Note: the PDK is modified. The flow below ran on ASAP7 with modified .lib files, in which the cells' delays, pin capacitances and power were randomly rescaled. The results are therefore not those of the original ASAP7. The other PDK files (.lef, .gds, wire RC) are unchanged.

<file path="config.mk">
export PLATFORM = asap7
export DESIGN_NAME = ib_flow_controller
export DESIGN_NICKNAME = d
export VERILOG_FILES = /design/src/rtl/ib_flow_controller.sv
export SDC_FILE = /design/constraint.sdc
export NUM_CORES = 1
export LEC_CHECK = 0
export BC_NLDM_LIB_FILES = /design/modified/asap7sc7p5t_AO_RVT_FF_nldm_211120.lib /design/modified/asap7sc7p5t_INVBUF_RVT_FF_nldm_220122.lib /design/modified/asap7sc7p5t_OA_RVT_FF_nldm_211120.lib /design/modified/asap7sc7p5t_SIMPLE_RVT_FF_nldm_211120.lib /design/modified/asap7sc7p5t_SEQ_RVT_FF_nldm_220123.lib
export BUFFER_PORTS_ARGS = -buffer_cell BUFx2_ASAP7_75t_R
export CAP_MARGIN = 40
export CORE_AREA = 1 1 10.4 6.9
export CORNER = BC
export DETAILED_ROUTE_END_ITERATION = 7
export DIE_AREA = 0 0 11.4 7.9
export PLACE_DENSITY = 0.86
export SYNTH_ARGS = -nofsm -noshare
export SYNTH_HDL_FRONTEND = slang
export SYNTH_SLANG_ARGS = --single-unit
</file>
<file path="constraint.sdc">
# times in ps, capacitances in fF
create_clock -name clk -period 160 [get_ports clk]
set_input_delay 8 -clock clk [delete_from_list [all_inputs] [get_ports clk]]
set_output_delay 8 -clock clk [all_outputs]
set_load 5 [all_outputs]
</file>
<file path="src/rtl/ib_flow_controller.sv">
// ib_flow_controller: circular-queue bookkeeping for the trace input buffer.
// Tracks head/tail, occupancy, per-entry EOF flags and overflow, and drives
// the dual-port RAM strobes/addresses. Reads are released in bursts of BURST
// entries unless a frame end is stored, in which case the buffer drains.
//
// Derived state (no explicit state register; it follows occupancy/eof_pending)
//   state | meaning
//   IDLE  | occupancy == 0
//   FILL  | occupancy != 0, eof_pending == 0; reads wait for BURST entries
//   DRAIN | eof_pending != 0; reads whenever ready_in
module ib_flow_controller #(
  parameter int IB_DEPTH    = 4,
  parameter int BURST       = 2,
  parameter int RAM_LATENCY = 1,
  parameter int CNT_WIDTH   = 16,
  localparam int AW         = $clog2(IB_DEPTH)
) (
  input  logic                 clk,
  input  logic                 rst_n,
  input  logic                 valid_in,
  input  logic                 eof_in,
  input  logic                 ready_in,
  output logic                 wr_en,
  output logic [AW-1:0]        wr_addr,
  output logic                 rd_en,
  output logic [AW-1:0]        rd_addr,
  output logic                 valid_out,
  output logic                 eof_out,
  output logic [AW:0]          occupancy,
  output logic                 full,
  output logic                 empty,
  output logic [CNT_WIDTH-1:0] drop_count,
  output logic                 overflow
);

  localparam logic [AW:0] DEPTH_V = (AW+1)'(IB_DEPTH);
  localparam logic [AW:0] BURST_V = (AW+1)'(BURST);

  logic [AW-1:0]          head;
  logic [AW-1:0]          tail;
  logic [AW-1:0]          head_prev;
  logic [IB_DEPTH-1:0]    eof_flag;
  logic [AW:0]            eof_pending;
  logic [RAM_LATENCY-1:0] vld_pipe;
  logic [RAM_LATENCY-1:0] eof_pipe;
  logic                   accept;
  logic                   drop;
  logic                   eof_up;
  logic                   eof_down;

  // Read/write decisions; a full buffer still accepts when a read frees a slot.
  always_comb begin
    empty     = (occupancy == '0);
    full      = (occupancy == DEPTH_V);
    rd_en     = ready_in & ~empty & ((eof_pending != '0) | (occupancy >= BURST_V));
    accept    = valid_in & (~full | rd_en);
    drop      = valid_in & ~accept;
    wr_en     = accept;
    wr_addr   = head;
    rd_addr   = tail;
    head_prev = head - AW'(1);
    // A dropped EOF is folded onto the newest stored entry (always present when full).
    eof_up    = (accept & eof_in) | (drop & eof_in & ~eof_flag[head_prev]);
    eof_down  = rd_en & eof_flag[tail];
    valid_out = vld_pipe[RAM_LATENCY-1];
    eof_out   = eof_pipe[RAM_LATENCY-1];
  end

  // Pointers and per-entry EOF flags.
  always_ff @(posedge clk or negedge rst_n) begin
    if (!rst_n) begin
      head     <= '0;
      tail     <= '0;
      eof_flag <= '0;
    end else begin
      if (accept) begin
        eof_flag[head] <= eof_in;
        head           <= head + AW'(1);
      end else if (drop && eof_in) begin
        eof_flag[head_prev] <= 1'b1;
      end
      if (rd_en) tail <= tail + AW'(1);
    end
  end

  // Occupancy and stored-EOF count.
  always_ff @(posedge clk or negedge rst_n) begin
    if (!rst_n) begin
      occupancy   <= '0;
      eof_pending <= '0;
    end else begin
      if (accept && !rd_en)      occupancy <= occupancy + (AW+1)'(1);
      else if (rd_en && !accept) occupancy <= occupancy - (AW+1)'(1);
      if (eof_up && !eof_down)      eof_pending <= eof_pending + (AW+1)'(1);
      else if (eof_down && !eof_up) eof_pending <= eof_pending - (AW+1)'(1);
    end
  end

  // Overflow accounting; the counter saturates rather than wrapping.
  always_ff @(posedge clk or negedge rst_n) begin
    if (!rst_n) begin
      drop_count <= '0;
      overflow   <= 1'b0;
    end else if (drop) begin
      overflow <= 1'b1;
      if (drop_count != '1) drop_count <= drop_count + CNT_WIDTH'(1);
    end
  end

  // Align read-valid and EOF with the RAM output data.
  always_ff @(posedge clk or negedge rst_n) begin
    if (!rst_n) begin
      vld_pipe <= '0;
      eof_pipe <= '0;
    end else begin
      vld_pipe[0] <= rd_en;
      eof_pipe[0] <= eof_flag[tail];
      for (int i = 1; i < RAM_LATENCY; i++) begin
        vld_pipe[i] <= vld_pipe[i-1];
        eof_pipe[i] <= eof_pipe[i-1];
      end
    end
  end

endmodule

</file>
<file path="asap7_excerpts/config.mk">
# Excerpt of asap7/config.mk
# A value set with ?= is a default, which the design's own settings replace.
export DONT_USE_CELLS          = *x1p*_ASAP7* *xp*_ASAP7*
export DONT_USE_CELLS          += SDF* ICG*
export IO_PLACER_H             ?= M4
export IO_PLACER_V             ?= M5
export PLACE_DENSITY ?= 0.60
export MIN_ROUTING_LAYER       ?= M2
export MIN_CLK_ROUTING_LAYER   ?= M4
export MAX_ROUTING_LAYER       ?= M7
</file>
<file path="asap7_excerpts/tech.lef">
# Excerpt of asap7/lef/asap7_tech_1x_201209.lef
LAYER M1
  TYPE ROUTING ;
  DIRECTION VERTICAL ;
  PITCH 0.036 ;
  WIDTH 0.018 ;
END M1
LAYER M2
  TYPE ROUTING ;
  DIRECTION HORIZONTAL ;
  WIDTH 0.018 ;
  PITCH 0.045 0.036 ;
END M2
LAYER M3
  TYPE ROUTING ;
  DIRECTION VERTICAL ;
  PITCH 0.036 ;
  WIDTH 0.018 ;
END M3
LAYER M4
  TYPE ROUTING ;
  DIRECTION HORIZONTAL ;
  PITCH 0.048 ;
  WIDTH 0.024 ;
END M4
LAYER M5
  TYPE ROUTING ;
  DIRECTION VERTICAL ;
  PITCH 0.048 ;
  WIDTH 0.024 ;
END M5
LAYER M6
  TYPE ROUTING ;
  DIRECTION HORIZONTAL ;
  PITCH 0.064 ;
  WIDTH 0.032 ;
END M6
LAYER M7
  TYPE ROUTING ;
  DIRECTION VERTICAL ;
  PITCH 0.064 ;
  WIDTH 0.032 ;
  TYPE ROUTING ;
  DIRECTION VERTICAL ;
END M7
# Excerpt of asap7/lef/asap7sc7p5t_28_R_1x_220121a.lef
SITE asap7sc7p5t
  CLASS CORE ;
  SIZE 0.054 BY 0.270 ;
END asap7sc7p5t
</file>
<file path="asap7_excerpts/setRC.tcl">
# Excerpt of asap7/setRC.tcl
# Resistance in kohm and capacitance in fF, per um of wire. Final timing uses extracted values instead.
set_layer_rc -layer M2 -resistance 4.62311E-02 -capacitance 1.84542E-01
set_layer_rc -layer M3 -resistance 3.63251E-02 -capacitance 1.53955E-01
set_layer_rc -layer M4 -resistance 2.03083E-02 -capacitance 1.89434E-01
set_layer_rc -layer M5 -resistance 1.93005E-02 -capacitance 1.71593E-01
set_layer_rc -layer M6 -resistance 1.18619E-02 -capacitance 1.76146E-01
set_layer_rc -layer M7 -resistance 1.25311E-02 -capacitance 1.47030E-01
set_wire_rc -signal -resistance 3.23151E-02 -capacitance 1.73323E-01
set_wire_rc -clock -resistance 5.13971E-02 -capacitance 1.44549E-01
</file>
<file path="asap7_excerpts/modified/cells.lib">
/* modified .lib: these are not the original PDK's values */
/* Excerpt of the modified library that the flow read. It holds, for a selection of cell families,
   the type with the most total area after synthesis of the first run. Some cells of the worst setup
   path after synthesis of the first run are included. Delay tables are given for some arcs of that
   path, cut to the rows and columns near its slews and loads. Where several tables fit an arc's
   edges, the slowest sets its delay; tables that set no delay on this path are left out. The other
   tables are samples, cut to their first index points. Units and nominal conditions, the same in
   each file, are given once. Other cells, attributes and tables are omitted. */
/* /design/modified/asap7sc7p5t_AO_RVT_FF_nldm_211120.lib (modified) */
library (asap7sc7p5t_AO_RVT_FF_nldm_211120) {
  delay_model : table_lookup;
  capacitive_load_unit (1,ff);
  leakage_power_unit : "1pW";
  time_unit : "1ps";
  voltage_unit : "1V";
  nom_voltage : 0.77;
  lu_table_template (delay_template_7x7_x1) {
    variable_1 : input_net_transition;
    variable_2 : total_output_net_capacitance;
  }
  cell (AO21x1_ASAP7_75t_R) {
    area : 0.08748;
    leakage_power () {
      value : 86.1159;
    }
    pin (Y) {
      direction : output;
      function : "(A1 * A2) + (B)";
    }
    pin (A1) {
      direction : input;
      capacitance : 0.477406;
    }
    pin (A2) {
      direction : input;
      capacitance : 0.488313;
    }
    pin (B) {
      direction : input;
      capacitance : 0.488537;
    }
  }
  cell (AO221x1_ASAP7_75t_R) {
    area : 0.1458;
    pin (Y) {
      direction : output;
      function : "(A1 * A2) + (B1 * B2) + (C)";
      timing () {
        related_pin : "B1";
        timing_sense : positive_unate;
        timing_type : combinational;
        when : "(A1 * !A2 * B2 * !C)";
        cell_fall (delay_template_7x7_x1) {
          index_1 ("5, 10, 20");
          index_2 ("0.72, 1.44");
          values ( \
            "14.2075, 16.124", \
            "15.1304, 17.046", \
            "17.2372, 19.137" \
          );
        }
      }
    }
    pin (A1) {
      direction : input;
      capacitance : 0.403786;
    }
    pin (A2) {
      direction : input;
      capacitance : 0.377463;
    }
    pin (B1) {
      direction : input;
      capacitance : 0.439235;
    }
    pin (B2) {
      direction : input;
      capacitance : 0.413941;
    }
    pin (C) {
      direction : input;
      capacitance : 0.411497;
    }
  }
}
/* /design/modified/asap7sc7p5t_INVBUF_RVT_FF_nldm_220122.lib (modified) */
library (asap7sc7p5t_INVBUF_RVT_FF_nldm_211120) {
  lu_table_template (delay_template_7x7_x1) {
    variable_1 : input_net_transition;
    variable_2 : total_output_net_capacitance;
  }
  power_lut_template (power_template_7x7_x1) {
    variable_1 : input_transition_time;
    variable_2 : total_output_net_capacitance;
  }
  cell (BUFx2_ASAP7_75t_R) {
    area : 0.0729;
    leakage_power () {
      value : 120.03;
    }
    pin (Y) {
      direction : output;
      function : "A";
    }
    pin (A) {
      direction : input;
      capacitance : 0.398159;
    }
  }
  cell (BUFx6f_ASAP7_75t_R) {
    area : 0.1458;
    pin (Y) {
      direction : output;
      function : "A";
      timing () {
        related_pin : "A";
        timing_sense : positive_unate;
        timing_type : combinational;
        cell_rise (delay_template_7x7_x1) {
          index_1 ("5, 10, 20");
          index_2 ("2.88, 5.76");
          values ( \
            "9.27907, 10.689", \
            "10.5868, 11.9896", \
            "12.691, 14.1101" \
          );
        }
      }
    }
    pin (A) {
      direction : input;
      capacitance : 0.91988;
    }
  }
  cell (INVx1_ASAP7_75t_R) {
    area : 0.04374;
    leakage_power () {
      value : 29.0284;
    }
    pin (Y) {
      direction : output;
      function : "!A";
      timing () {
        related_pin : "A";
        timing_sense : negative_unate;
        timing_type : combinational;
        cell_rise (delay_template_7x7_x1) {
          index_1 ("5, 10, 20");
          index_2 ("0.72, 1.44");
          values ( \
            "3.1918, 4.40543", \
            "4.1001, 5.43889", \
            "5.38553, 7.16385" \
          );
        }
      }
      internal_power () {
        related_pin : "A";
        rise_power (power_template_7x7_x1) {
          index_1 ("5, 10, 20");
          index_2 ("0.72, 1.44");
          values ( \
            "0.124891, 0.128626", \
            "0.120249, 0.122497", \
            "0.12187, 0.122749" \
          );
        }
      }
    }
    pin (A) {
      direction : input;
      capacitance : 0.60167;
    }
  }
}
/* /design/modified/asap7sc7p5t_OA_RVT_FF_nldm_211120.lib (modified) */
library (asap7sc7p5t_OA_RVT_FF_nldm_211120) {
  lu_table_template (delay_template_7x7_x1) {
    variable_1 : input_net_transition;
    variable_2 : total_output_net_capacitance;
  }
  cell (OA211x2_ASAP7_75t_R) {
    area : 0.11664;
    leakage_power () {
      value : 102.179;
    }
    pin (Y) {
      direction : output;
      function : "(A1 * B * C) + (A2 * B * C)";
    }
    pin (A1) {
      direction : input;
      capacitance : 0.378816;
    }
    pin (A2) {
      direction : input;
      capacitance : 0.399293;
    }
    pin (B) {
      direction : input;
      capacitance : 0.305912;
    }
    pin (C) {
      direction : input;
      capacitance : 0.313083;
    }
  }
  cell (OA21x2_ASAP7_75t_R) {
    area : 0.10206;
    pin (Y) {
      direction : output;
      function : "(A1 * B) + (A2 * B)";
      timing () {
        related_pin : "B";
        timing_sense : positive_unate;
        timing_type : combinational;
        when : "(A1 * A2)";
        cell_fall (delay_template_7x7_x1) {
          index_1 ("20, 40");
          index_2 ("1.44, 2.88");
          values ( \
            "10.3156, 11.5729", \
            "13.0529, 14.3648" \
          );
        }
      }
    }
    pin (A1) {
      direction : input;
      capacitance : 0.43285;
    }
    pin (A2) {
      direction : input;
      capacitance : 0.453943;
    }
    pin (B) {
      direction : input;
      capacitance : 0.445425;
    }
  }
}
/* /design/modified/asap7sc7p5t_SIMPLE_RVT_FF_nldm_211120.lib (modified) */
library (asap7sc7p5t_SIMPLE_RVT_FF_nldm_250407) {
  lu_table_template (delay_template_7x7) {
    variable_1 : input_net_transition;
    variable_2 : total_output_net_capacitance;
  }
  power_lut_template (power_template_7x7) {
    variable_1 : input_transition_time;
    variable_2 : total_output_net_capacitance;
  }
  cell (AND2x2_ASAP7_75t_R) {
    area : 0.08748;
    cell_leakage_power : 114.237;
    leakage_power () {
      value : 114.237;
    }
    pin (Y) {
      direction : output;
      function : "(A * B)";
    }
    pin (A) {
      direction : input;
      capacitance : 0.407179;
    }
    pin (B) {
      direction : input;
      capacitance : 0.415448;
    }
  }
  cell (AND5x2_ASAP7_75t_R) {
    area : 0.2916;
    pin (Y) {
      direction : output;
      function : "(A * B * C * D * E)";
      timing () {
        related_pin : "E";
        timing_sense : positive_unate;
        timing_type : combinational;
        cell_rise (delay_template_7x7) {
          index_1 ("5, 10, 20");
          index_2 ("5.76, 11.52");
          values ( \
            "33.3873, 41.8379", \
            "34.1474, 42.6013", \
            "35.2936, 43.7472" \
          );
        }
      }
    }
    pin (A) {
      direction : input;
      capacitance : 0.782374;
    }
    pin (B) {
      direction : input;
      capacitance : 0.747792;
    }
    pin (C) {
      direction : input;
      capacitance : 0.770681;
    }
    pin (D) {
      direction : input;
      capacitance : 0.746705;
    }
    pin (E) {
      direction : input;
      capacitance : 0.738266;
    }
  }
  cell (NAND2x1_ASAP7_75t_R) {
    area : 0.08748;
    cell_leakage_power : 90.5483;
    leakage_power () {
      value : 90.5483;
    }
    pin (Y) {
      direction : output;
      function : "(!A) + (!B)";
      timing () {
        related_pin : "A";
        timing_sense : negative_unate;
        timing_type : combinational;
        cell_rise (delay_template_7x7) {
          index_1 ("5, 10");
          index_2 ("0.72, 1.44, 2.88");
          values ( \
            "4.96316, 6.24461, 8.73555", \
            "6.01215, 7.30125, 9.80915" \
          );
        }
      }
    }
    pin (A) {
      direction : input;
      capacitance : 0.981872;
    }
    pin (B) {
      direction : input;
      capacitance : 0.9833;
    }
  }
  cell (NOR2x1_ASAP7_75t_R) {
    area : 0.08748;
    cell_leakage_power : 53.6713;
    leakage_power () {
      value : 53.6713;
    }
    pin (Y) {
      direction : output;
      function : "(!A * !B)";
    }
    pin (A) {
      direction : input;
      capacitance : 0.936918;
    }
    pin (B) {
      direction : input;
      capacitance : 0.949603;
    }
  }
  cell (NOR3x2_ASAP7_75t_R) {
    area : 0.2916;
    pin (Y) {
      direction : output;
      function : "(!A * !B * !C)";
      timing () {
        related_pin : "C";
        timing_sense : negative_unate;
        timing_type : combinational;
        cell_fall (delay_template_7x7) {
          index_1 ("10, 20");
          index_2 ("5.76, 11.52");
          values ( \
            "11.8233, 16.8031", \
            "14.0561, 19.0612" \
          );
        }
      }
    }
    pin (A) {
      direction : input;
      capacitance : 2.4944;
    }
    pin (B) {
      direction : input;
      capacitance : 2.43848;
    }
    pin (C) {
      direction : input;
      capacitance : 2.26342;
    }
  }
  cell (OR4x1_ASAP7_75t_R) {
    area : 0.10206;
    cell_leakage_power : 96.289;
    leakage_power () {
      value : 96.289;
    }
    pin (Y) {
      direction : output;
      function : "(A) + (B) + (C) + (D)";
      timing () {
        related_pin : "B";
        timing_sense : positive_unate;
        timing_type : combinational;
        cell_fall (delay_template_7x7) {
          index_1 ("5, 10");
          index_2 ("0.72, 1.44");
          values ( \
            "12.8183, 14.3751", \
            "13.3303, 14.8831" \
          );
        }
      }
    }
    pin (A) {
      direction : input;
      capacitance : 0.545252;
    }
    pin (B) {
      direction : input;
      capacitance : 0.509325;
    }
    pin (C) {
      direction : input;
      capacitance : 0.508237;
    }
    pin (D) {
      direction : input;
      capacitance : 0.523268;
    }
  }
  cell (TIEHIx1_ASAP7_75t_R) {
    area : 0.04374;
    cell_leakage_power : 0.847549;
    leakage_power () {
      value : 0.847549;
    }
    pin (H) {
      direction : output;
      function : "1";
    }
  }
  cell (XNOR2x2_ASAP7_75t_R) {
    area : 0.16038;
    cell_leakage_power : 192.956;
    leakage_power () {
      value : 192.956;
    }
    pin (Y) {
      direction : output;
      function : "(A * B) + (!A * !B)";
      timing () {
        related_pin : "A";
        timing_sense : non_unate;
        timing_type : combinational;
        cell_rise (delay_template_7x7) {
          index_1 ("5, 10, 20");
          index_2 ("1.44, 2.88");
          values ( \
            "16.5882, 18.4022", \
            "17.5126, 19.3308", \
            "19.1303, 20.9462" \
          );
        }
      }
      internal_power () {
        related_pin : "B";
        rise_power (power_template_7x7) {
          index_1 ("5, 10, 20");
          index_2 ("1.44, 2.88, 5.76");
          values ( \
            "1.07626, 1.09324, 1.10766", \
            "1.06598, 1.08195, 1.09724", \
            "1.05974, 1.07603, 1.09147" \
          );
        }
      }
    }
    pin (A) {
      direction : input;
      capacitance : 1.11471;
    }
    pin (B) {
      direction : input;
      capacitance : 1.04477;
    }
  }
}
/* /design/modified/asap7sc7p5t_SEQ_RVT_FF_nldm_220123.lib (modified) */
library (asap7sc7p5t_SEQ_RVT_FF_nldm_220123) {
  lu_table_template (delay_template_7x7) {
    variable_1 : input_net_transition;
    variable_2 : total_output_net_capacitance;
  }
  power_lut_template (passive_power_template_7x1) {
    variable_1 : input_transition_time;
  }
  cell (DFFASRHQNx1_ASAP7_75t_R) {
    area : 0.37908;
    leakage_power () {
      value : 284.1;
    }
    pin (QN) {
      direction : output;
      function : "IQN";
      timing () {
        related_pin : "CLK";
        timing_sense : non_unate;
        timing_type : rising_edge;
        cell_rise (delay_template_7x7) {
          index_1 ("5, 10");
          index_2 ("0.72, 1.44");
          values ( \
            "20.3191, 22.2617", \
            "21.1525, 23.1006" \
          );
        }
      }
    }
    pin (CLK) {
      direction : input;
      capacitance : 0.422648;
      internal_power () {
        when : "(!D * !RESETN * !SETN * !QN)";
        rise_power (passive_power_template_7x1) {
          index_1 ("5, 10, 20");
          values ( \
            "0.317775, 0.313177, 0.308723" \
          );
        }
      }
    }
    pin (D) {
      direction : input;
      capacitance : 0.52368;
    }
    pin (RESETN) {
      direction : input;
      capacitance : 0.674444;
    }
    pin (SETN) {
      direction : input;
      capacitance : 0.978146;
    }
    ff (IQN,IQNN) {
      clear : "!SETN";
      clocked_on : "CLK";
      next_state : "!D";
      preset : "!RESETN";
    }
  }
}
</file>
(results with the modified .lib)
Cells and area after synthesis of the first run, for the excerpt's cell types
Instances and area: DFFASRHQNx1 (count 33, area of all instances 12.510 um^2); XNOR2x2 (count 11, area of all instances 1.764 um^2); INVx1 (count 36, area of all instances 1.575 um^2); NAND2x1 (count 11, area of all instances 0.962 um^2); OR4x1 (count 9, area of all instances 0.919 um^2); AND2x2 (count 9, area of all instances 0.787 um^2); BUFx2 (count 10, area of all instances 0.729 um^2); AO21x1 (count 8, area of all instances 0.700 um^2); BUFx6f (count 4, area of all instances 0.583 um^2); OA211x2 (count 5, area of all instances 0.583 um^2); AO221x1 (count 3, area of all instances 0.437 um^2); NOR2x1 (count 5, area of all instances 0.437 um^2); OA21x2 (count 4, area of all instances 0.408 um^2); AND5x2 (count 1, area of all instances 0.292 um^2); NOR3x2 (count 1, area of all instances 0.292 um^2); TIEHIx1 (count 1, area of all instances 0.044 um^2); other types (14) (count 49, area of all instances 5.934 um^2); total (count 200, area of all instances 28.956 um^2).

Slew, load and delay along the worst setup path after synthesis of the first run
No wires, ideal clock.

Kind: register -> register. Clock arrival at the launching flip-flop: 0.0 ps.

Arcs: DFFASRHQNx1 (arc CLK to QN, edge in and out rise to rise, input transition 0.0 ps, fanout 1, load 0.92 fF, cell delay 20.0 ps, output arrival 20.0 ps); BUFx6f (arc A to Y, edge in and out rise to rise, input transition 8.2 ps, fanout 7, load 5.03 fF, cell delay 11.2 ps, output arrival 31.2 ps); AND5x2 (arc E to Y, edge in and out rise to rise, input transition 7.0 ps, fanout 2, load 2.98 fF, cell delay 29.6 ps, output arrival 60.8 ps); NOR3x2 (arc C to Y, edge in and out rise to fall, input transition 15.5 ps, fanout 10, load 10.18 fF, cell delay 16.9 ps, output arrival 77.7 ps); OA21x2 (arc B to Y, edge in and out fall to fall, input transition 24.9 ps, fanout 1, load 0.92 fF, cell delay 10.5 ps, output arrival 88.2 ps); BUFx6f (arc A to Y, edge in and out fall to fall, input transition 4.1 ps, fanout 7, load 4.63 fF, cell delay 10.2 ps, output arrival 98.5 ps); OR4x1 (arc B to Y, edge in and out fall to fall, input transition 6.1 ps, fanout 1, load 0.44 fF, cell delay 12.3 ps, output arrival 110.8 ps); AO221x1 (arc B1 to Y, edge in and out fall to fall, input transition 4.6 ps, fanout 1, load 0.92 fF, cell delay 14.7 ps, output arrival 125.4 ps); BUFx6f (arc A to Y, edge in and out fall to fall, input transition 7.3 ps, fanout 1, load 0.52 fF, cell delay 9.2 ps, output arrival 134.7 ps).

Arrival: 134.7 ps. Data required time: 157.6 ps. Path slack: 22.9 ps.

(results with the modified .lib)
==> impl_metrics.json, run 1 <==
{
  "syn_area_per_cell_um2": 0.1448,
  "cp-end-kind": "primary output",
  "hpwl_um": 392.1,
  "place_area_um2": 32.48,
  "synth_top_area_share_pct": 43.20,
  "routed_wl_um": 505,
  "synth_area_leader_cell": "DFFASRHQNx1",
  "diodes": 0,
  "grt_pass1_wl_um": 842,
  "path_clk_slew_ps": 17,
  "finClkSkew_ps": 2.320,
  "dieHeight_um": 7.900,
  "reg2reg_from": "occupancy[2]",
  "synth_comb_area_leader": "simple AND/OR/NAND/NOR gates",
  "finalHoldViolations": 0,
  "drtIter0Drc": 54,
  "cts_root_buffer": "BUFx2",
  "via_count": 1972,
  "r2r_end": "eof_flag[2]",
  "dieArea_um2": 90.06,
  "wl_per_cell_um": 1.672,
  "synthDistinctLibCells": 30,
  "grt_pass1_vias": 1821,
  "cts.sink_count": 33,
  "min_to": "wr_addr[1]",
  "clkLatencyLatePin_ps": 29,
  "maxSlewViolCount": 0,
  "tightest_slew_ps": 80.15,
  "synthTopCellsByArea": "DFFASRHQNx1 43%, XNOR2x2 6.1%, INVx1 5.4%",
  "crit_arrival_ps": 129,
  "cts_tree": "done",
  "holdCritStartpoint": "valid_in",
  "grt_max_degree": 34,
  "ios": 35,
  "setup_viol": 0,
  "core_area_um2": 52.97,
  "fin_area_um2": 33.42,
  "reg2reg_slack_ps": 26,
  "io_buffers": 34,
  "start_util_pct": 54.67,
  "synth_simple_gate_area_share_pct": 20.54,
  "slew_headroom_pct": 74.95,
  "ir_drop_mv": 16.66,
  "final.setup.tns_ps": 0,
  "place.gp.congestion": 0.5333,
  "synthXorXnorAreaFrac_pct": 10.32,
  "grt_overflow_total": 0,
  "required_ps": 152,
  "ant_nets": 0,
  "max_cap_viol_count": 0,
  "synth_seq_cells": 33,
  "layout-drive-gt1-share_pct": 31.15,
  "leakagePower_nw": 21.10,
  "synth_area_um2": 28.96,
  "synth_compound_gate_area_share_pct": 14.90,
  "dr.pass1.iters": 3,
  "start_kind": "register",
  "p_per_area_nw_per_um2": 42390,
  "avgViaCountPerCell": 6.530,
  "rsz0062_at_grt": "false",
  "hold_path.class": "input pin to register",
  "outcome": "finished clean",
  "clockBufferDepth": 2,
  "fp-row-count": 21,
  "die_w_um": 11.40,
  "cts_made_buffers": 5,
  "yosysMostFrequentCell": "INVx1",
  "cts.repair.resized": 0,
  "ys_seq_area_share_pct": 43.20,
  "yosysWarnings": 1,
  "cp_max_fo": 10,
  "h-tree-depth": 2,
  "synthAdderAreaFrac_pct": 0,
  "drc": 0,
  "hold_path_depth": 3,
  "syn-instance-count": 200,
  "track_usage_pct": 7.417,
  "yosys-top-cells-count": "36 x INVx1, 33 x DFFASRHQNx1, 11 x NAND2x1, 11 x XNOR2x2, 10 x BUFx2",
  "area_growth_pct": 15.41,
  "max_clock_freq_mhz": 7313,
  "synthArstFlopShare_pct": 100.0,
  "worstRegToRegCells": 5,
  "period_share_pct": 85.46,
  "post-route-min-period_ps": 136.7,
  "synth_flop_cell": "DFFASRHQNx1",
  "cts_setup_buffers": 0,
  "fin_nets": 264,
  "path_class": "register to primary output"
}
==> per-layer routing <==
metal / track usage (%) / wire length [um]
M2: 18.29 / 212
M3: 12.56 / 212
M4: 3.257 / 59
M5: 2.562 / 21
M6: 0 / 0
M7: 0 / 0
==> report_power, final <==
part	leakage, nW	internal, mW	total (mW)	switching [mW]
Sequential	5.76	0.405	0.536	0.131
Clock	0.689	0.0895	0.183	0.0930
Combinational	14.6	0.325	0.698	0.373
==> cell usage in the layout (no fill, tap or decap), types with 2 or more instances in the layout <==
master	Yosys	layout
DFFASRHQNx1	33	33
NOR2x1	5	5
AO21x1	8	8
AND5x1	2	2
BUFx6f	4	2
OA31x2	2	2
AND4x1	2	2
OA21x2	4	4
AO221x1	3	3
NAND2x1	11	11
OA211x2	5	5
AO32x1	3	3
OR3x1	8	8
OR5x1	3	3
AOI21x1	5	5
OR4x1	9	9
XNOR2x2	11	11
OAI21x1	5	5
BUFx2	10	42
AND3x1	5	5
XNOR2x1	7	7
AND2x2	9	9
TIEHIx1	1	33
INVx1	36	36
OR2x2	2	2
==> sequential cells by signal (all words and copies together) (netlist names) <==
name and cells:
eof_pending 3, valid_out 1, rd_addr 2, eof_flag 4, overflow 1, occupancy 3
eof_out 1, drop_count 16, wr_addr 2
==> critical path, stage by stage (launching register included) <==
cell and delay, ps:
DFFASRHQNx1 32, AND5x2 32, NOR3x2 14, BUFx2 19
==> worst max-delay path by stage <==
stage / endpoint / from / slack [ps]
5_1_grt: rd_en / occupancy[2] / 18
4_1_cts: rd_en / occupancy[2] / 23
3_3_place_gp: occupancy[2] / occupancy[2] / 31
6_report: rd_en / occupancy[2] / 23
2_1_floorplan: eof_pending[1] / occupancy[2] / 23
3_5_place_dp: occupancy[2] / occupancy[2] / 28
==> cell type report <==
type,instances,area [um^2]
fill,299,19.55
multi-input combinational,113,13.25
sequential,33,12.51
timing repair buffer,37,2.697
inverter,36,1.575
tie,33,1.443
tap,42,1.225
clock buffer,7,0.6561
clock inverter,1,0.05832
==> logic make-up (layout without fill, tap and decap cells) <==
group,count (synthesis),count (layout)
compound gates,36,36
flops,33,33
other cells,1,33
xor+xnor,18,18
simple gates,59,59
buf+inv,53,81
==> metrics by stage <==
stage	std cells	worst slack (ps)	hold slack, ps	utilization [%]	total power, mW
finish	302	23.26	5.569	63.09	1.416
global route	302	18.17	4.604	63.09	1.472
CTS	302	23.32	4.583	63.09	1.420
detailed placement	291	28.15	20.99	61.33	1.240
global placement	291	30.66	20.89	61.33	1.226
floorplan	232	22.89	-1.297	-	1.194
==> repair_timing <==
| action | CTS | global route |
|---|---|---|
| endpoints found under the hold margin | 9 | 0 |
| endpoints found under the setup margin | 0 | 0 |
| hold buffers | 3 | 0 |
Note: power is estimated with default switching activity, not from simulation.
==> run 2, diff against run 1 <==
--- a/config.mk
+++ b/config.mk
@@ -11,7 +11,8 @@
 export CORE_AREA = 1 1 10.4 6.9
 export CORNER = BC
+export CTS_CLUSTER_SIZE = 10
 export DETAILED_ROUTE_END_ITERATION = 7
 export DIE_AREA = 0 0 11.4 7.9
-export PLACE_DENSITY = 0.86
+export PLACE_DENSITY = 0.89
 export SYNTH_ARGS = -nofsm -noshare
 export SYNTH_HDL_FRONTEND = slang
==> constraint.sdc (replaced) <==
# times in ps, capacitances in fF
create_clock -name clk -period 160 [get_ports clk]
set_input_delay 8 -clock clk [delete_from_list [all_inputs] [get_ports clk]]
set_output_delay 8 -clock clk [all_outputs]
set_load 1 [all_outputs]
(results with the modified .lib)
==> impl_metrics.json, run 2 (synthesis results as in run 1) <==
{
  "place.gp.congestion": 0.5246,
  "fp-row-count": 21,
  "path_class": "register to register",
  "utilization_pct": 62.90,
  "crit_buf_inv": 0,
  "max_clock_freq_mhz": 7431,
  "die_w_um": 11.40,
  "register_area_um2": 12.51,
  "grt_pass1_vias": 1815,
  "p_per_area_nw_per_um2": 38570,
  "layout-drive-gt1-share_pct": 30.89,
  "dr.pass1.iters": 4,
  "largest_reg_flops": 16,
  "fin_nets": 264,
  "max_cap_viol_count": 0,
  "fillCellCount": 280,
  "worstPathCellList": "AND5x2 -> OA31x2 -> NAND3x1 -> OR5x1 -> XNOR2x1",
  "grt_pass1_wl_um": 840,
  "hpwl_um": 390.9,
  "post-route-min-period_ps": 134.6,
  "routed_wl_um": 504,
  "setup_viol": 0,
  "slew_headroom_pct": 73.78,
  "area_growth_pct": 15.05,
  "ant_nets": 0,
  "whs_ps": 5.034,
  "total_power_mw": 1.285,
  "clockBufferDepth": 2,
  "h-tree-depth": 2,
  "multi_input_area_um2": 13.25,
  "start_util_pct": 54.67,
  "slowest_delay_ps": 32,
  "cts_made_buffers": 5,
  "tightest_slew_ps": 83.89,
  "period_share_pct": 84.10,
  "cts_setup_buffers": 0,
  "fin_area_um2": 33.32,
  "finalHoldViolations": 0,
  "path_delay_family": "simple AND/OR/NAND/NOR gates",
  "rsz0062_at_grt": "false",
  "start_kind": "register",
  "crit_arrival_ps": 155,
  "grt_overflow_total": 0,
  "maxSlewViolCount": 0,
  "outcome": "finished clean",
  "drc": 0,
  "core_area_um2": 52.97,
  "ir_drop_mv": 13.64,
  "mostFrequentLayoutCells": "42 x BUFx2, 36 x INVx1, 33 x DFFASRHQNx1, 33 x TIEHIx1",
  "top_register": "drop_count",
  "diodes": 0,
  "cts_tree": "done",
  "dieArea_um2": 90.06,
  "cts.sink_count": 33,
  "cts.repair.resized": 0,
  "io_buffers": 34,
  "hold_buffers": 2,
  "finClkSkew_ps": 2.261,
  "ios": 35,
  "leakagePower_nw": 21.00,
  "via_count": 2012,
  "cp_slowest_cell": "DFFASRHQNx1",
  "cp_max_fo": 11,
  "path_clk_slew_ps": 17,
  "hold_path.class": "input pin to register",
  "drtIter0Drc": 73,
  "track_usage_pct": 7.291,
  "cp-end-kind": "register",
  "final.setup.tns_ps": 0,
  "clkLatencyLatePin_ps": 29,
  "dieHeight_um": 7.900,
  "avgViaCountPerCell": 6.684,
  "place_area_um2": 32.48,
  "cts_root_buffer": "BUFx2",
  "grt_max_degree": 34,
  "wl_per_cell_um": 1.674,
  "required_ps": 180,
  "layout_commonest_cell": "BUFx2",
  "reg.largest.list": "drop_count x16, eof_flag x4"
}
[run 2: cell types whose count changed in the layout (fill, tap and decap cells not counted)]
cell	previous run	this run
BUFx4	0	1
BUFx6f	2	1
INVx2	1	0
[run 2: metrics by stage]
stage / cells / worst slack (ps)
2_1_floorplan: 232 / 25.93
3_3_place_gp: 291 / 30.13
3_5_place_dp: 291 / 27.32
4_1_cts: 300 / 26.68
5_1_grt: 301 / 22.99
6_report: 301 / 25.43
[run 2: final timing paths]
| path | from | to | slack, ps | cells past startpoint |
|---|---|---|---|---|
| min | valid_in | wr_addr[1] | 5 | 3 |
| min reg2reg | drop_count[15] | drop_count[15] | 21 | 1 |
| max | occupancy[2] | drop_count[4] | 25 | 5 |
| max reg2reg | occupancy[2] | drop_count[4] | 25 | 5 |
| max in group asynchronous | rst_n | drop_count[12] | 136 | 2 |
| min in group asynchronous | rst_n | drop_count[2] | 5 | 2 |
[run 2: worst min-delay path, cell delays in order]
cell and delay, ps:
BUFx2 11, OA31x2 13, AOI21x1 6
[run 2: area by class of cell]
type / instances / area share (%)
Clock buffer: 7 / 1.838
Inverter: 36 / 4.726
Tap cell: 42 / 3.676
Sequential cell: 33 / 37.55
Timing Repair Buffer: 37 / 8.096
Tie cell: 33 / 4.333
Multi-Input combinational cell: 113 / 39.78
[run 2: layer usage]
layer	track usage, %	vias up	part of all wire (%)	wire length (um)
M5	2.906	0	3.6	18
M3	12.97	168	43	218
M1	-	727	-	-
M6	0	0	0	0
M7	0	-	0	0
M2	17.68	1094	39	196
M4	2.475	23	14	70
[run 2: power breakdown]
part	internal [mW]	leakage (nW)	switching (mW)
sequential	0.405	5.76	0.128
combinational	0.321	14.6	0.260
clock	0.0810	0.585	0.0895
total	0.807	21.0	0.478
==> run 3, diff against run 2 <==
- CORE_AREA: 1 1 10.4 6.9 -> 1 1 10.8 7.1
- DIE_AREA: 0 0 11.4 7.9 -> 0 0 11.8 8.1
- PLACE_DENSITY: 0.89 -> 0.87
- clock period: 160 -> 110 ps (I/O delays scaled with it)
(results with the modified .lib)
==> impl_metrics.json, run 3 (synthesis results as in run 1) <==
{
  "outcome": "complete, but fails checks",
  "violations": "setup timing",
  "dieHeight_um": 8.100,
  "path_clk_slew_ps": 18,
  "reg2reg_from": "occupancy[2]",
  "p_int_mw": 1.483,
  "h-tree-depth": 2,
  "m2_length_um": 208,
  "reg2reg_slack_ps": -16,
  "core_area_um2": 58.06,
  "ios": 35,
  "grt_pass1_vias": 2084,
  "largest_reg_flops": 16,
  "cts_made_buffers": 5,
  "io_buffers": 34,
  "setup_viol": 33,
  "ir_drop_mv": 24.30,
  "finalHoldViolations": 0,
  "fp-row-count": 22,
  "start_util_pct": 49.87,
  "die_w_um": 11.80,
  "period_share_pct": 114.5,
  "layout_commonest_cell": "BUFx3",
  "wl_per_cell_um": 1.669,
  "hpwl_um": 443.9,
  "p_sw_mw": 0.7920,
  "layout-drive-gt1-share_pct": 44.87,
  "reg.largest.list": "drop_count x16, eof_flag x4",
  "start_kind": "register",
  "hold_path.class": "input pin to async pin",
  "grt_max_degree": 34,
  "maxSlewViolCount": 0,
  "setup_slack_ps": -15.95,
  "switching_share_pct": 34.82,
  "dr.pass1.iters": 4,
  "diodes": 0,
  "max_clock_freq_mhz": 7940,
  "combPwrFrac_pct": 59.9,
  "finClkSkew_ps": 2.630,
  "tightest_slew_ps": 78.55,
  "wl_m3_um": 287,
  "cp_max_fo": 6,
  "drc": 0,
  "max_cap_viol_count": 0,
  "path_class": "register to register",
  "worstRegToRegCells": 6,
  "crit_arrival_ps": 147,
  "post-route-min-period_ps": 125.9,
  "dieArea_um2": 95.58,
  "via_count": 2226,
  "cp-end-kind": "register",
  "leakagePower_nw": 29.36,
  "cts_tree": "done",
  "total_power_mw": 2.275,
  "drtIter0Drc": 72,
  "slew_headroom_pct": 75.45,
  "cts_root_buffer": "BUFx2",
  "r2r_end": "drop_count[8]",
  "area_growth_pct": 35.45,
  "final.setup.tns_ps": -339.0,
  "routed_wl_um": 594,
  "whs_ps": 1.534,
  "cts.sink_count": 33,
  "top_register": "drop_count",
  "mostFrequentLayoutCells": "41 x BUFx3, 39 x BUFx2, 35 x INVx1",
  "rsz0062_at_grt": "true",
  "clkLatencyLatePin_ps": 30,
  "avgViaCountPerCell": 6.253,
  "place.gp.congestion": 0.5393,
  "pwr-share-seq_pct": 30.1,
  "fin_nets": 316,
  "clockBufferDepth": 2,
  "grt_overflow_total": 0,
  "ant_nets": 0,
  "required_ps": 131,
  "wl_m4_um": 77,
  "utilization_pct": 67.55,
  "clkPwrFrac_pct": 10.0,
  "p_per_area_nw_per_um2": 58000,
  "grt_pass1_wl_um": 955,
  "track_usage_pct": 7.909
}
run 3: critical path, cell delays in order (launching register included):
cell and delay, ps:
DFFASRHQNx1 25, AND5x2 30, OA31x2 16, NAND3x1 9, BUFx3 14, NOR2x2 5
XNOR2x2 16
run 3: metal layers:
metal  GRT usage [%]  vias to the layer above  share of wire, %
M7                 0                        -                 0
M1                 -                      830                 -
M5             2.982                        0               3.5
M6                 0                        0                 0
M3             15.26                      150                48
M2             18.03                     1224                35
M4             2.629                       22                13
run 3: final cells by class:
type,count,area [um^2]
repair buffers,89,8.077
tie cells,33,1.443
well taps,44,1.283
clock buffers,6,0.4666
inverters,36,1.589
flip-flops and latches,33,12.51
multi-input cells,113,13.73
clock inverters,2,0.1166
fillers,298,18.84
run 3: what timing repair did:
action,CTS,global route
setup endpoints to repair,29,33
gates resized for setup,27,1
hold buffers,2,0
endpoints found under the hold margin,32,0
pin swaps,11,4
setup buffers,10,5
run 3: metrics by stage:
step,setup slack (ps),std cells,cell area (um^2)
floorplan,-22.72,232,30.59
finish,-15.95,356,39.22
detailed placement,-13.61,331,35.98
global route,-18.41,356,39.22
CTS,-14.35,351,38.77
global placement,-11.75,331,35.98
run 3: how the worst max path moves through the flow:
| stage | start | end | slack [ps] | depth (start not counted) |
|---|---|---|---|---|
| detailed placement | occupancy[1] | occupancy[2] | -14 | 5 |
| global route | occupancy[2] | drop_count[3] | -18 | 6 |
| floorplan | eof_pending[0] | eof_flag[2] | -23 | 7 |
| global placement | occupancy[1] | occupancy[2] | -12 | 5 |
| finish | occupancy[2] | drop_count[8] | -16 | 6 |
| CTS | occupancy[2] | occupancy[2] | -14 | 5 |
run 3: power by group through the flow:
stage	combinational, mW	clock [mW]	sequential (mW)
detailed placement	1.16	0	0.697
finish	1.36	0.228	0.685
global placement	1.14	0	0.691
floorplan	0.912	0	0.678
global route	1.42	0.240	0.695
CTS	1.34	0.225	0.686
